--- config.mk ---
export PLATFORM = asap7
export DESIGN_NAME = fifo_ser_tx
export DESIGN_NICKNAME = d
export VERILOG_FILES = /design/src/rtl/fifo_ser_tx.sv
export SDC_FILE = /design/constraint.sdc
export NUM_CORES = 1
export LEC_CHECK = 0
export ABC_AREA = 1
export BUFFER_PORTS_ARGS = -buffer_cell BUFx2_ASAP7_75t_R
export CORE_MARGIN = 1
export CORE_UTILIZATION = 50
export CORNER = WC
export CTS_BUF_LIST = BUFx2_ASAP7_75t_R
export CTS_CLUSTER_DIAMETER = 8
export DETAILED_ROUTE_END_ITERATION = 8
export PLACE_DENSITY = 0.7
export SETUP_SLACK_MARGIN = 10.0
export SYNTH_ARGS = -nofsm -noshare
export SYNTH_HDL_FRONTEND = slang
export SYNTH_SLANG_ARGS = --single-unit
--- constraint.sdc ---
# times in ps, capacitances in fF
create_clock -name clk -period 390 [get_ports clk]
set_input_delay 117 -clock clk [delete_from_list [all_inputs] [get_ports clk]]
set_output_delay 117 -clock clk [all_outputs]
set_load 0.5 [all_outputs]
--- src/rtl/fifo_ser_tx.sv ---
// fifo_ser_tx: drains a FIFO through empty/dequeue and shifts each word out as a serial frame
// (start, data LSB-first, optional even parity, stop). Parity is built when FIFO_SER_TX_PARITY_EN is defined.
module fifo_ser_tx #(
    parameter int unsigned WIDTH    = 8,
    parameter int unsigned BAUD_DIV = 16
) (
    input  logic             clk,
    input  logic             rst,
    input  logic             empty,
    input  logic [WIDTH-1:0] din,
    output logic             dequeue,
    output logic             txd,
    output logic             busy
);

    localparam int unsigned BAUD_W = (BAUD_DIV > 1) ? $clog2(BAUD_DIV) : 1;
    localparam int unsigned BIT_W  = $clog2(WIDTH) + 1;
    localparam logic [BAUD_W-1:0] BAUD_LAST = BAUD_W'(BAUD_DIV - 1);
    localparam logic [BIT_W-1:0]  BIT_LAST  = BIT_W'(WIDTH - 1);

    typedef enum logic [2:0] {
        S_IDLE   = 3'd0,
        S_START  = 3'd1,
        S_DATA   = 3'd2,
`ifdef FIFO_SER_TX_PARITY_EN
        S_PARITY = 3'd4,
`endif
        S_STOP   = 3'd3
    } state_e;

    state_e             state_q, state_d;
    logic [BAUD_W-1:0]  baud_q, baud_d;
    logic [BIT_W-1:0]   bit_q, bit_d;
    logic [WIDTH-1:0]   shreg_q, shreg_d;
    logic [WIDTH-1:0]   shifted;
    logic               txd_q, txd_d;
    logic               busy_q;
    logic               baud_tick;
`ifdef FIFO_SER_TX_PARITY_EN
    logic               parity_q, parity_d;
`endif

    // State and datapath registers; reset forces the line idle at once.
    always_ff @(posedge clk or negedge rst) begin
        if (!rst) begin
            state_q  <= S_IDLE;
            baud_q   <= '0;
            bit_q    <= '0;
            shreg_q  <= '0;
            txd_q    <= 1'b1;
            busy_q   <= 1'b0;
`ifdef FIFO_SER_TX_PARITY_EN
            parity_q <= 1'b0;
`endif
        end else begin
            state_q  <= state_d;
            baud_q   <= baud_d;
            bit_q    <= bit_d;
            shreg_q  <= shreg_d;
            txd_q    <= txd_d;
            busy_q   <= (state_d != S_IDLE);
`ifdef FIFO_SER_TX_PARITY_EN
            parity_q <= parity_d;
`endif
        end
    end

    // Next state; txd_d is the level the line takes in the cycle after this edge.
    always_comb begin
        state_d   = state_q;
        baud_d    = baud_q;
        bit_d     = bit_q;
        shreg_d   = shreg_q;
        txd_d     = txd_q;
        dequeue   = 1'b0;
`ifdef FIFO_SER_TX_PARITY_EN
        parity_d  = parity_q;
`endif
        baud_tick = (baud_q == BAUD_LAST);
        shifted   = shreg_q >> 1;

        if (state_q != S_IDLE) begin
            baud_d = baud_tick ? '0 : baud_q + BAUD_W'(1);
        end

        case (state_q)
            S_IDLE: begin
                txd_d = 1'b1;
                if (!empty && rst) begin
                    dequeue  = 1'b1;
                    shreg_d  = din;
                    baud_d   = '0;
                    bit_d    = '0;
                    state_d  = S_START;
                    txd_d    = 1'b0;
`ifdef FIFO_SER_TX_PARITY_EN
                    parity_d = ^din;
`endif
                end
            end
            S_START: begin
                if (baud_tick) begin
                    state_d = S_DATA;
                    txd_d   = shreg_q[0];
                end
            end
            S_DATA: begin
                if (baud_tick) begin
                    shreg_d = shifted;
                    bit_d   = bit_q + BIT_W'(1);
                    if (bit_q == BIT_LAST) begin
`ifdef FIFO_SER_TX_PARITY_EN
                        state_d = S_PARITY;
                        txd_d   = parity_q;
`else
                        state_d = S_STOP;
                        txd_d   = 1'b1;
`endif
                    end else begin
                        txd_d = shifted[0];
                    end
                end
            end
`ifdef FIFO_SER_TX_PARITY_EN
            S_PARITY: begin
                if (baud_tick) begin
                    state_d = S_STOP;
                    txd_d   = 1'b1;
                end
            end
`endif
            S_STOP: begin
                if (baud_tick) begin
                    state_d = S_IDLE;
                    txd_d   = 1'b1;
                end
            end
            default: begin
                state_d = S_IDLE;
                txd_d   = 1'b1;
            end
        endcase
    end

    assign txd  = txd_q;
    assign busy = busy_q;

endmodule
==> reports/summary.md, run 1 <==
## Run status
- run status: complete, but fails checks
- failing checks: setup timing

## Drt
- Routed M3 length: 161 µm
- number of remaining DRC errors: 0
- WL per Instance: 1.33 µm
- total via count after detailed routing: 1317
- post-DR vias/cell: 5.44
- post-route M2 wirelength: 128 µm
- antenna violation net count after detailed routing: 0
- number of DRC markers after the initial detailed-route iteration: 25
- total detailed-routing wirelength: 322 µm
- M4 Routed Length: 21 µm
- DR pass1 iterations: 2

## Placed design
- DP Wirelength: 259 µm
- final weighted congestion in routability-driven placement: 0.478
- Placed Area: 23.4 µm²
- total placed cells including tap cells: 233
- Buffers on Ports: 13
- Post-Place Worst Slack: 1.01 ps

## Timing
- share of the clock period used by the worst path after layout: 101%
- number of max-slew violations in the final report: 0
- Max Clock Freq: 2540 MHz
- final hold violation count: 0
- RSZ-0062 raised after global routing: yes
- slew at the pin closest to its max-slew limit: 139 ps
- count of final setup violators: 1
- time the worst path needs with I/O delays and setup: 393 ps
- worst slew margin relative to its limit: 56.5%
- final setup slack of the worst path: -3.49 ps
- Setup Skew: 6.06 ps

## Finish
- count of nets after finishing: 209
- number of fillers in the final layout: 229
- Non-Filler Instances: 242
- final design utilization: 62.1%
- synthesis-to-finish area growth: 21.7%
- share of final-layout standard cells stronger than drive strength 1: 26.0%
- diode insertion count for antenna repair: 0
- design area: 24.2 µm²

## Logic synthesis
- Yosys warnings: 1
- Avg Inst Size Synth: 0.135 µm²
- combined area of all synthesized cells: 19.9 µm²
- sequential fraction of the synthesis area: 38.2%
- Gate Count Post-Synth: 147
- Cell variety after synth: 22
- FF+latch count, synth: 20

## Clock tree
- hold buffer count at CTS: 0
- worst skew pair latency: 69 ps
- CTS root buf: BUFx2
- clock tree from TritonCTS: built
- clk sinks: 20
- Max H-tree Level: 1
- Bufs on Longest Clock Path: 2
- CTS buffer count: 3
- Reg clk slew, reported paths: 53 ps

## Power
- leakage power: 305 nW
- share of total power in sequential cells: 58.1%
- areal power density over the cells: 2490 nW/µm²
- switching power total: 0.0173 mW
- relative contribution of combinational cells to total power: 7.6%
- highest ir drop seen on vdd: 1130 µV
- Switching Fraction: 28.9%
- proportion of power drawn by the clock network: 34.2%
- internal power: 0.0424 mW
- Total Power: 0.0600 mW

## Global route
- first-pass GRT wire length: 558 µm
- via count of the first global-routing pass: 1308
- total routing usage reported by global routing: 6.48%
- global route total overflow: 0
- pin count of the biggest net entering global routing: 21

## Critical path
- start of the worst register-to-register path: state_q[1]
- cells on worst reg2reg path: 7
- CP Capture Point: dequeue
- Worst EP arrival: 276 ps
- worst setup path class: reg -> out
- required time at the endpoint of the critical path: 273 ps
- element type at the critical path end: output pin
- worst setup path startpoint: state_q[1]
- biggest fanout along the worst timing path: 2
- Reg2Reg Capture Point: baud_q[2]
- internal reg-to-reg setup slack: 28 ps
- startpoint type of the worst setup path: flip-flop

## Run
- number of maximum-capacitance constraint violations: 0

## Floorplanning
- Die Outline Area: 68.9 µm²
- number of ports placed on the die boundary: 14
- effective utilization at floorplan: 51.1%
- area of the core: 38.9 µm²
- std cell rows: 23
- floorplan die width: 8.30 µm
- die extent in y: 8.30 µm

## Worst hold path
- path category of the worst min-delay check: in -> reg

-- how the worst min path moves through the flow --
| stage | from | endpoint | slack (ps) | depth (start not counted) |
|---|---|---|---|---|
| 3_3_place_gp | shreg_q[7] | shreg_q[7] | 88 | 1 |
| 2_1_floorplan | rst | txd | 74 | 0 |
| 6_report | din[7] | shreg_q[7] | 65 | 3 |
| 4_1_cts | din[7] | shreg_q[7] | 66 | 3 |
| 3_5_place_dp | shreg_q[7] | shreg_q[7] | 88 | 1 |
| 5_1_grt | din[7] | shreg_q[7] | 64 | 3 |
-- synthesized netlist by cell type --
library cell,number,area share [%]
AOI21x1,12,7.0
BUFx6f,4,2.9
XOR2x2,1,0.81
DFFASRHQNx1,20,38
AOI211x1,1,0.88
NAND2x2,2,1.5
BUFx5,1,0.59
AND2x4,1,0.73
OAI21x1,18,11
OAI22x1,1,0.73
BUFx3,1,0.44
NOR2x1,31,14
NAND3x1,5,4.0
NOR2x2,1,0.73
OA21x2,4,2.1
NAND2x1,12,5.3
INVx2,2,0.59
NOR3x1,3,2.4
AO21x1,2,0.88
AND2x2,2,0.88
TIEHIx1,1,0.22
INVx1,22,4.8
-- cell type report --
type / count / area, µm² / share of cell area (%)
Clock buffer: 3 / 0.219 / 0.905
Tie cell: 20 / 0.875 / 3.62
Sequential cell: 20 / 7.58 / 31.4
Multi-Input combinational cell: 96 / 10.4 / 43.2
Inverter: 24 / 1.11 / 4.59
Timing Repair Buffer: 33 / 2.61 / 10.8
Tap cell: 46 / 1.34 / 5.55
-- timing repair --
action                     4_1_cts  5_1_grt
resized for setup                5        3
setup buffers                    3        4
pin swaps                        2        2
gates cloned                     0        0
setup endpoints to repair        5        9
-- stage by stage --
stage | TNS [ps] | hold slack, ps
2_1_floorplan | 0 | 74.2
3_3_place_gp | 0 | 87.7
3_5_place_dp | 0 | 87.8
4_1_cts | -5.60 | 66.4
5_1_grt | -16.0 | 63.9
6_report | -3.49 | 65.2
-- layout by cell type (no fill, tap or decap) --
cell and n:
OAI22x1 1, AOI21x1 12, BUFx6f 1, NAND2x1 12, BUFx2 30, XOR2x2 1, AOI211x1 1, OAI21x1 18
INVx1 21, AND2x2 2, NOR2x2 2, DFFASRHQNx1 20, TIEHIx1 20, BUFx5 1, AO21x1 2, NOR3x1 3
NOR2x1 30, NAND2x2 2, INVx3 1, OA21x2 4, AND2x4 1, NAND3x1 5, BUFx3 3, BUFx4f 1
INVx2 2
-- flip-flops by register name (all words and copies together) (netlist names) --
name,count
state_q,2
baud_q,4
busy,1
shreg_q,8
bit_q,4
txd,1
-- cells by family after synthesis --
kind of cell | Yosys count | synth area share, %
XOR/XNOR | 1 | 0.808
AND/OR/NAND/NOR | 57 | 29.2
buffers and inverters | 30 | 9.40
AO/OA/AOI/OAI | 38 | 22.2
other | 1 | 0.220
flip-flops | 20 | 38.2
-- per-layer routing --
metal  GRT usage (%)  part of all wire, %  vias to the layer above
M1                 -                    -                      536
M3              13.4                   50                       50
M6                 0                    0                        0
M5              2.31                  3.1                        0
M7                 0                    0                        -
M4              1.83                  6.5                        9
M2              14.0                   40                      722
-- worst max-delay path, stage by stage, from the launching register on --
cell         delay, ps
DFFASRHQNx1        107
AND2x4              43
NAND2x2             17
INVx2               14
BUFx3               26
-- power groups by stage --
stage / Sequential (mW) / Combinational, mW / Clock, mW
3_5_place_dp: 0.0361 / 0.00456 / 0
5_1_grt: 0.0349 / 0.00487 / 0.0223
3_3_place_gp: 0.0361 / 0.00453 / 0
4_1_cts: 0.0349 / 0.00458 / 0.0206
2_1_floorplan: 0.0361 / 0.00163 / 0
6_report: 0.0349 / 0.00459 / 0.0206
Power figures use the tool's default switching activity.
==> inputs of run 2 (changes only) <==
- SETUP_SLACK_MARGIN: 10.0 -> not set
==> reports/summary.md, run 2 (synthesis gave the netlist of run 1 again) <==
## Run status
- run status: complete, but fails checks
- failing checks: setup timing

## Power
- proportion of power drawn by the clock network: 34.1%, about the same
- leakage power: 307 nW, +0.45%
- share of total power in sequential cells: 58.2%, about the same
- Switching Fraction: 28.7%, -0.17 points
- areal power density over the cells: 2480 nW/µm², -0.12%
- internal power: 0.0424 mW, about the same
- switching power total: 0.0172 mW, -0.84%
- relative contribution of combinational cells to total power: 7.7%, about the same
- highest ir drop seen on vdd: 1130 µV, -0.46%

## Global route
- via count of the first global-routing pass: 1308, unchanged
- total routing usage reported by global routing: 6.48%, unchanged
- global route total overflow: 0, unchanged
- first-pass GRT wire length: 558 µm, unchanged
- pin count of the biggest net entering global routing: 21, unchanged

## Finish
- leading cell type in the layout, fill and taps excluded: NOR2x1
- diode insertion count for antenna repair: 0, unchanged
- design area: 24.1 µm², -0.12%
- share of final-layout standard cells stronger than drive strength 1: 25.1%, -0.89 points
- Top Registers: shreg_q (8), baud_q (4), bit_q (4)
- most used cells in the layout excluding fill and tap cells: 31 x NOR2x1, 28 x BUFx2, 21 x INVx1
- Largest register FFs: 8, unchanged
- synthesis-to-finish area growth: 21.5%
- count of nets after finishing: 208, -0.48%
- largest register by flop count: shreg_q

## Critical path
- start of the worst register-to-register path: state_q[0]
- element type at the critical path end: output pin
- worst setup path class: reg -> out
- required time at the endpoint of the critical path: 273 ps, about the same
- Worst EP arrival: 276 ps, about the same
- worst setup path startpoint: state_q[1]
- startpoint type of the worst setup path: flip-flop
- biggest fanout along the worst timing path: 2, unchanged

## Placed design
- final weighted congestion in routability-driven placement: 0.478, unchanged
- Buffers on Ports: 13, unchanged
- Placed Area: 23.4 µm², unchanged
- DP Wirelength: 259 µm, unchanged

## Run
- number of maximum-capacitance constraint violations: 0, unchanged

## Drt
- post-DR vias/cell: 5.49, +0.95%
- total via count after detailed routing: 1324, +0.53%
- WL per Instance: 1.34 µm, +0.73%
- DR pass1 iterations: 2, unchanged
- M4 Routed Length: 19 µm, -9.5%
- highest layer used for signal routing: M5
- antenna violation net count after detailed routing: 0, unchanged
- number of DRC markers after the initial detailed-route iteration: 23, -8.0%
- number of remaining DRC errors: 0, unchanged
- Routed M3 length: 162 µm, +0.62%
- post-route M2 wirelength: 129 µm, +0.78%
- total detailed-routing wirelength: 323 µm, +0.31%

## Timing
- slew at the pin closest to its max-slew limit: 139 ps, -0.510 ps
- final hold violation count: 0, unchanged
- final setup slack of the worst path: -2.97 ps, +0.523 ps
- number of max-slew violations in the final report: 0, unchanged
- time the worst path needs with I/O delays and setup: 393 ps, -0.523 ps
- Setup Skew: 6.06 ps, +0.00152 ps
- worst slew margin relative to its limit: 56.7%, +0.16 points
- RSZ-0062 raised after global routing: yes
- Max Clock Freq: 2540 MHz, +0.13%
- smallest hold slack: 65.7 ps, +0.454 ps
- count of final setup violators: 1, unchanged
- share of the clock period used by the worst path after layout: 101%, -0.13 points

## Clock tree
- CTS buffer count: 3, unchanged
- Bufs on Longest Clock Path: 2, unchanged
- worst skew pair latency: 69 ps, about the same
- clock tree from TritonCTS: built
- Reg clk slew, reported paths: 52 ps, about the same
- CTS root buf: BUFx2
- Max H-tree Level: 1, unchanged
- clk sinks: 20, unchanged

## Floorplanning
- std cell rows: 23, unchanged
- area of the core: 38.9 µm², unchanged
- floorplan die width: 8.30 µm, unchanged
- die extent in y: 8.30 µm, unchanged
- number of ports placed on the die boundary: 14, unchanged
- effective utilization at floorplan: 51.1%, unchanged
- Die Outline Area: 68.9 µm², unchanged

## Worst hold path
- Worst Hold Launch: din[7]
- path category of the worst min-delay check: in -> reg

==> run 2: cell type report <==
cell class                      instances  area (µm²)
Clock buffer                            3       0.219
Fill cell                             229        14.8
Tap cell                               46        1.34
Multi-Input combinational cell         96        10.4
Sequential cell                        20        7.58
Tie cell                               20       0.875
Timing Repair Buffer                   32        2.64
Inverter                               24        1.11
==> run 2: worst paths after layout <==
kind	to	depth (start not counted)	slack (ps)
max	dequeue	4	-3
min	shreg_q[7]	3	66
max reg2reg	bit_q[3]	9	11
min reg2reg	shreg_q[7]	1	87
max in group asynchronous	txd	2	232
min in group asynchronous	busy	2	84
==> run 2: power by group through the flow <==
| stage | Clock (mW) | Sequential, mW | Combinational, mW |
|---|---|---|---|
| detailed placement | 0 | 0.0361 | 0.00456 |
| CTS | 0.0206 | 0.0349 | 0.00458 |
| global route | 0.0223 | 0.0349 | 0.00487 |
| finish | 0.0204 | 0.0349 | 0.00459 |
| global placement | 0 | 0.0361 | 0.00453 |
| floorplan | 0 | 0.0361 | 0.00163 |
==> run 2: layer usage <==
layer | vias to the layer above | track usage, %
M1 | 534 | -
M2 | 738 | 14.0
M3 | 43 | 13.4
M4 | 9 | 1.83
M5 | 0 | 2.31
M6 | 0 | 0
M7 | - | 0
==> run 2: worst max-delay path, cell delays in order (launching register included) <==
cell	delay (ps)
DFFASRHQNx1	107
AND2x4	43
NAND2x2	17
INVx2	14
BUFx3	26
==> run 2: per-stage QoR <==
stage | TNS, ps | total power [mW] | instances | util (%) | worst slack (ps)
2_1_floorplan | 0 | 0.0377 | 166 | - | 25.5
3_3_place_gp | 0 | 0.0406 | 233 | 60.2 | 7.93
3_5_place_dp | 0 | 0.0406 | 233 | 60.2 | 1.01
4_1_cts | -5.60 | 0.0601 | 239 | 61.4 | -5.60
5_1_grt | -19.8 | 0.0620 | 241 | 62.0 | -16.0
6_report | -2.97 | 0.0599 | 241 | 62.0 | -2.97
==> run 2: what timing repair did <==
action	in CTS	in global routing
resized for setup	3	3
setup buffers	3	2
cloned	0	0
pin swaps	2	1
endpoints found under the setup margin	1	7
hold buffers	0	0
==> inputs of run 3 (changes only) <==
- ABC_AREA: 1 -> not set
- PLACE_DENSITY: 0.7 -> 0.71
- RECOVER_POWER: not set -> 50
==> reports/summary.md, run 3 <==
## Worst hold path
- path category of the worst min-delay check: in -> reg
- hold depth: 2, -1
- Worst Hold End: shreg_q[7]
- Worst Hold Launch: din[7]

## Global route
- first-pass GRT wire length: 412 µm, -26%
- total routing usage reported by global routing: 5.40%, -1.1 points
- via count of the first global-routing pass: 1002, -23%
- pin count of the biggest net entering global routing: 23, +9.5%
- global route total overflow: 0, unchanged

## Critical path
- biggest fanout along the worst timing path: 2, unchanged
- critical path buffer and inverter count: 2, unchanged
- CP max stage delay: 100 ps, -7 ps
- element type at the critical path end: output pin
- cell family with the largest share of critical-path delay: flip-flops
- startpoint type of the worst setup path: flip-flop
- worst setup path class: reg -> out
- cell-by-cell listing of the critical path: NAND2x1 -> OR3x2 -> INVx2 -> BUFx3
- Reg2Reg Capture Point: baud_q[3]
- Worst EP arrival: 287 ps, +11 ps
- internal reg-to-reg setup slack: 34 ps, +23 ps
- slowest CP cell: DFFASRHQNx1
- cells on worst reg2reg path: 6, -3
- start of the worst register-to-register path: state_q[0]
- required time at the endpoint of the critical path: 273 ps, about the same

## Finish
- area used by multi-input combinational logic: 6.34 µm², -39%
- most used cells in the layout excluding fill and tap cells: 28 x BUFx2, 20 x INVx1, 20 x DFFASRHQNx1, 20 x TIEHIx1, 10 x AO221x1
- leading cell type in the layout, fill and taps excluded: BUFx2
- number of fillers in the final layout: 164, -28%
- total area of sequential cells: 7.58 µm², unchanged
- final design utilization: 64.0%, +1.9 points
- Largest register FFs: 8, unchanged
- design area: 19.0 µm², -21%
- diode insertion count for antenna repair: 0, unchanged
- share of final-layout standard cells stronger than drive strength 1: 27.2%, +2.0 points
- Top Registers: shreg_q (8), baud_q (4), bit_q (4)
- synthesis-to-finish area growth: 22.0%
- Non-Filler Instances: 191, -21%
- count of nets after finishing: 164, -21%
- largest register by flop count: shreg_q

## Clock tree
- CTS root buf: BUFx2
- CTS buffer count: 3, unchanged
- clk sinks: 20, unchanged
- worst skew pair latency: 67 ps, -2 ps
- hold buffer count at CTS: 0, unchanged
- Max H-tree Level: 1, unchanged
- Reg clk slew, reported paths: 46 ps, -6 ps
- clock tree from TritonCTS: built
- Bufs on Longest Clock Path: 2, unchanged

## Power
- areal power density over the cells: 10200 nW/µm², +310%
- Switching Fraction: 35.4%, +6.7 points
- internal power: 0.125 mW, +190%
- relative contribution of combinational cells to total power: 45.7%, +38 points
- Total Power: 0.194 mW, +220%
- highest ir drop seen on vdd: 4280 µV, +280%
- switching power total: 0.0685 mW, +300%
- leakage power: 165 nW, -46%
- proportion of power drawn by the clock network: 9.9%, -24 points
- share of total power in sequential cells: 44.4%, -14 points

## Logic synthesis
- Async SR Flop Fraction: 100%, unchanged
- FF+latch count, synth: 20, unchanged
- Avg Inst Size Synth: 0.144 µm², +6.9%
- top cells by area in the synthesized netlist: DFFASRHQNx1 49%, AO221x1 9.3%, INVx1 5.6%
- most used flip-flop cell after synthesis: DFFASRHQNx1
- share of Yosys cell area claimed by the top area cell type: 48.6%, +10 points
- Yosys warnings: 1, unchanged
- Yosys top cell by area: DFFASRHQNx1
- combined area of all synthesized cells: 15.6 µm², -21%
- top cells by count, synth: 20 x DFFASRHQNx1, 20 x INVx1, 10 x AO221x1, 9 x NOR2x1, 8 x AND3x1
- Gate Count Post-Synth: 108, -27%
- Cell variety after synth: 24, +9.1%
- sequential fraction of the synthesis area: 48.6%, +10 points

## Floorplanning
- Die Outline Area: 57.5 µm², -17%
- std cell rows: 20, -13%
- die extent in y: 7.59 µm, -8.6%
- floorplan die width: 7.59 µm, -8.6%
- effective utilization at floorplan: 52.5%, +1.4 points
- number of ports placed on the die boundary: 14, unchanged
- area of the core: 29.7 µm², -24%

## Run status
- failing checks: setup timing
- run status: complete, but fails checks

## Drt
- antenna violation net count after detailed routing: 0, unchanged
- number of remaining DRC errors: 0, unchanged
- total via count after detailed routing: 1102, -17%
- DR pass1 iterations: 3, +1
- number of DRC markers after the initial detailed-route iteration: 57, +150%
- total detailed-routing wirelength: 246 µm, -24%
- WL per Instance: 1.29 µm, -3.9%
- post-DR vias/cell: 5.77, +5.0%

## Timing
- Max Clock Freq: 2480 MHz, -2.7%
- share of the clock period used by the worst path after layout: 104%, +2.8 points
- RSZ-0062 raised after global routing: yes
- final setup slack of the worst path: -14.0 ps, -11.0 ps
- slew at the pin closest to its max-slew limit: 143 ps, +3.80 ps
- setup_tns: -14.0 ps, -11.0 ps
- time the worst path needs with I/O delays and setup: 404 ps, +11.0 ps
- Setup Skew: 6.48 ps, +0.424 ps
- number of max-slew violations in the final report: 0, unchanged
- worst slew margin relative to its limit: 55.5%, -1.2 points
- final hold violation count: 0, unchanged
- smallest hold slack: 74.5 ps, +8.82 ps
- count of final setup violators: 1, unchanged

## Run
- number of maximum-capacitance constraint violations: 0, unchanged

## Placed design
- DP Wirelength: 192 µm, -26%
- Buffers on Ports: 13, unchanged
- total placed cells including tap cells: 187, -20%
- Placed Area: 18.7 µm², -20%
- Post-Place Worst Slack: 22.1 ps, +21.1 ps
- final weighted congestion in routability-driven placement: 0.487, +1.9%

-- run 3: cell count changes after synthesis, moves of 8 or more --
cell / change
NOR2x1: -22
AND3x1: +8
NAND2x1: -8
AOI21x1: -11
OAI21x1: -15
AO221x1: +10
-- run 3: cell families (layout without fill, tap and decap cells) --
kind of cell    Yosys count  after routing  share of synthesized area [%]
simple gates             37             37                           21.5
buf+inv                  26             50                           10.5
compound gates           23             23                           18.1
flops                    20             20                           48.6
other cells               1             20                          0.280
xor+xnor                  1              1                           1.03
-- run 3: timing repair --
action                                  CTS  global route
endpoints found under the setup margin    1             1
pin swaps                                 2             2
resized for setup                         1             0
setup buffers                             1             0
-- run 3: worst max-delay path by stage --
stage               startpoint        to  slack (ps)  cells past startpoint
global placement           rst   dequeue          23                      5
detailed placement         rst   dequeue          22                      5
finish              state_q[0]   dequeue         -14                      4
CTS                 state_q[0]   dequeue         -21                      4
floorplan            baud_q[0]  bit_q[1]         -24                      7
global route        state_q[0]   dequeue         -27                      4
-- run 3: final cells by class --
class | count | share of cell area (%)
clock buffers | 3 | 1.15
multi-input cells | 61 | 33.3
flip-flops and latches | 20 | 39.8
tie cells | 20 | 4.60
repair buffers | 26 | 10.0
well taps | 40 | 6.13
inverters | 21 | 4.90
-- run 3: power groups by stage --
stage               Sequential (mW)  Combinational (mW)  Clock, mW
finish                       0.0859              0.0885     0.0192
global route                 0.0872              0.0930     0.0211
CTS                          0.0861              0.0885     0.0199
detailed placement           0.0884              0.0859          0
global placement             0.0879              0.0848          0
floorplan                    0.0876              0.0703          0
-- run 3: layer usage --
metal  share of wire, %  up-vias  track usage (%)  routed length (µm)
M1                    -      429                -                   -
M2                   37      599             11.9                  92
M3                   48       60             10.5                 119
M4                  8.5       14             1.57                  21
M5                  4.9        0             2.69                  12
M6                    0        0                0                   0
M7                    0        -                0                   0
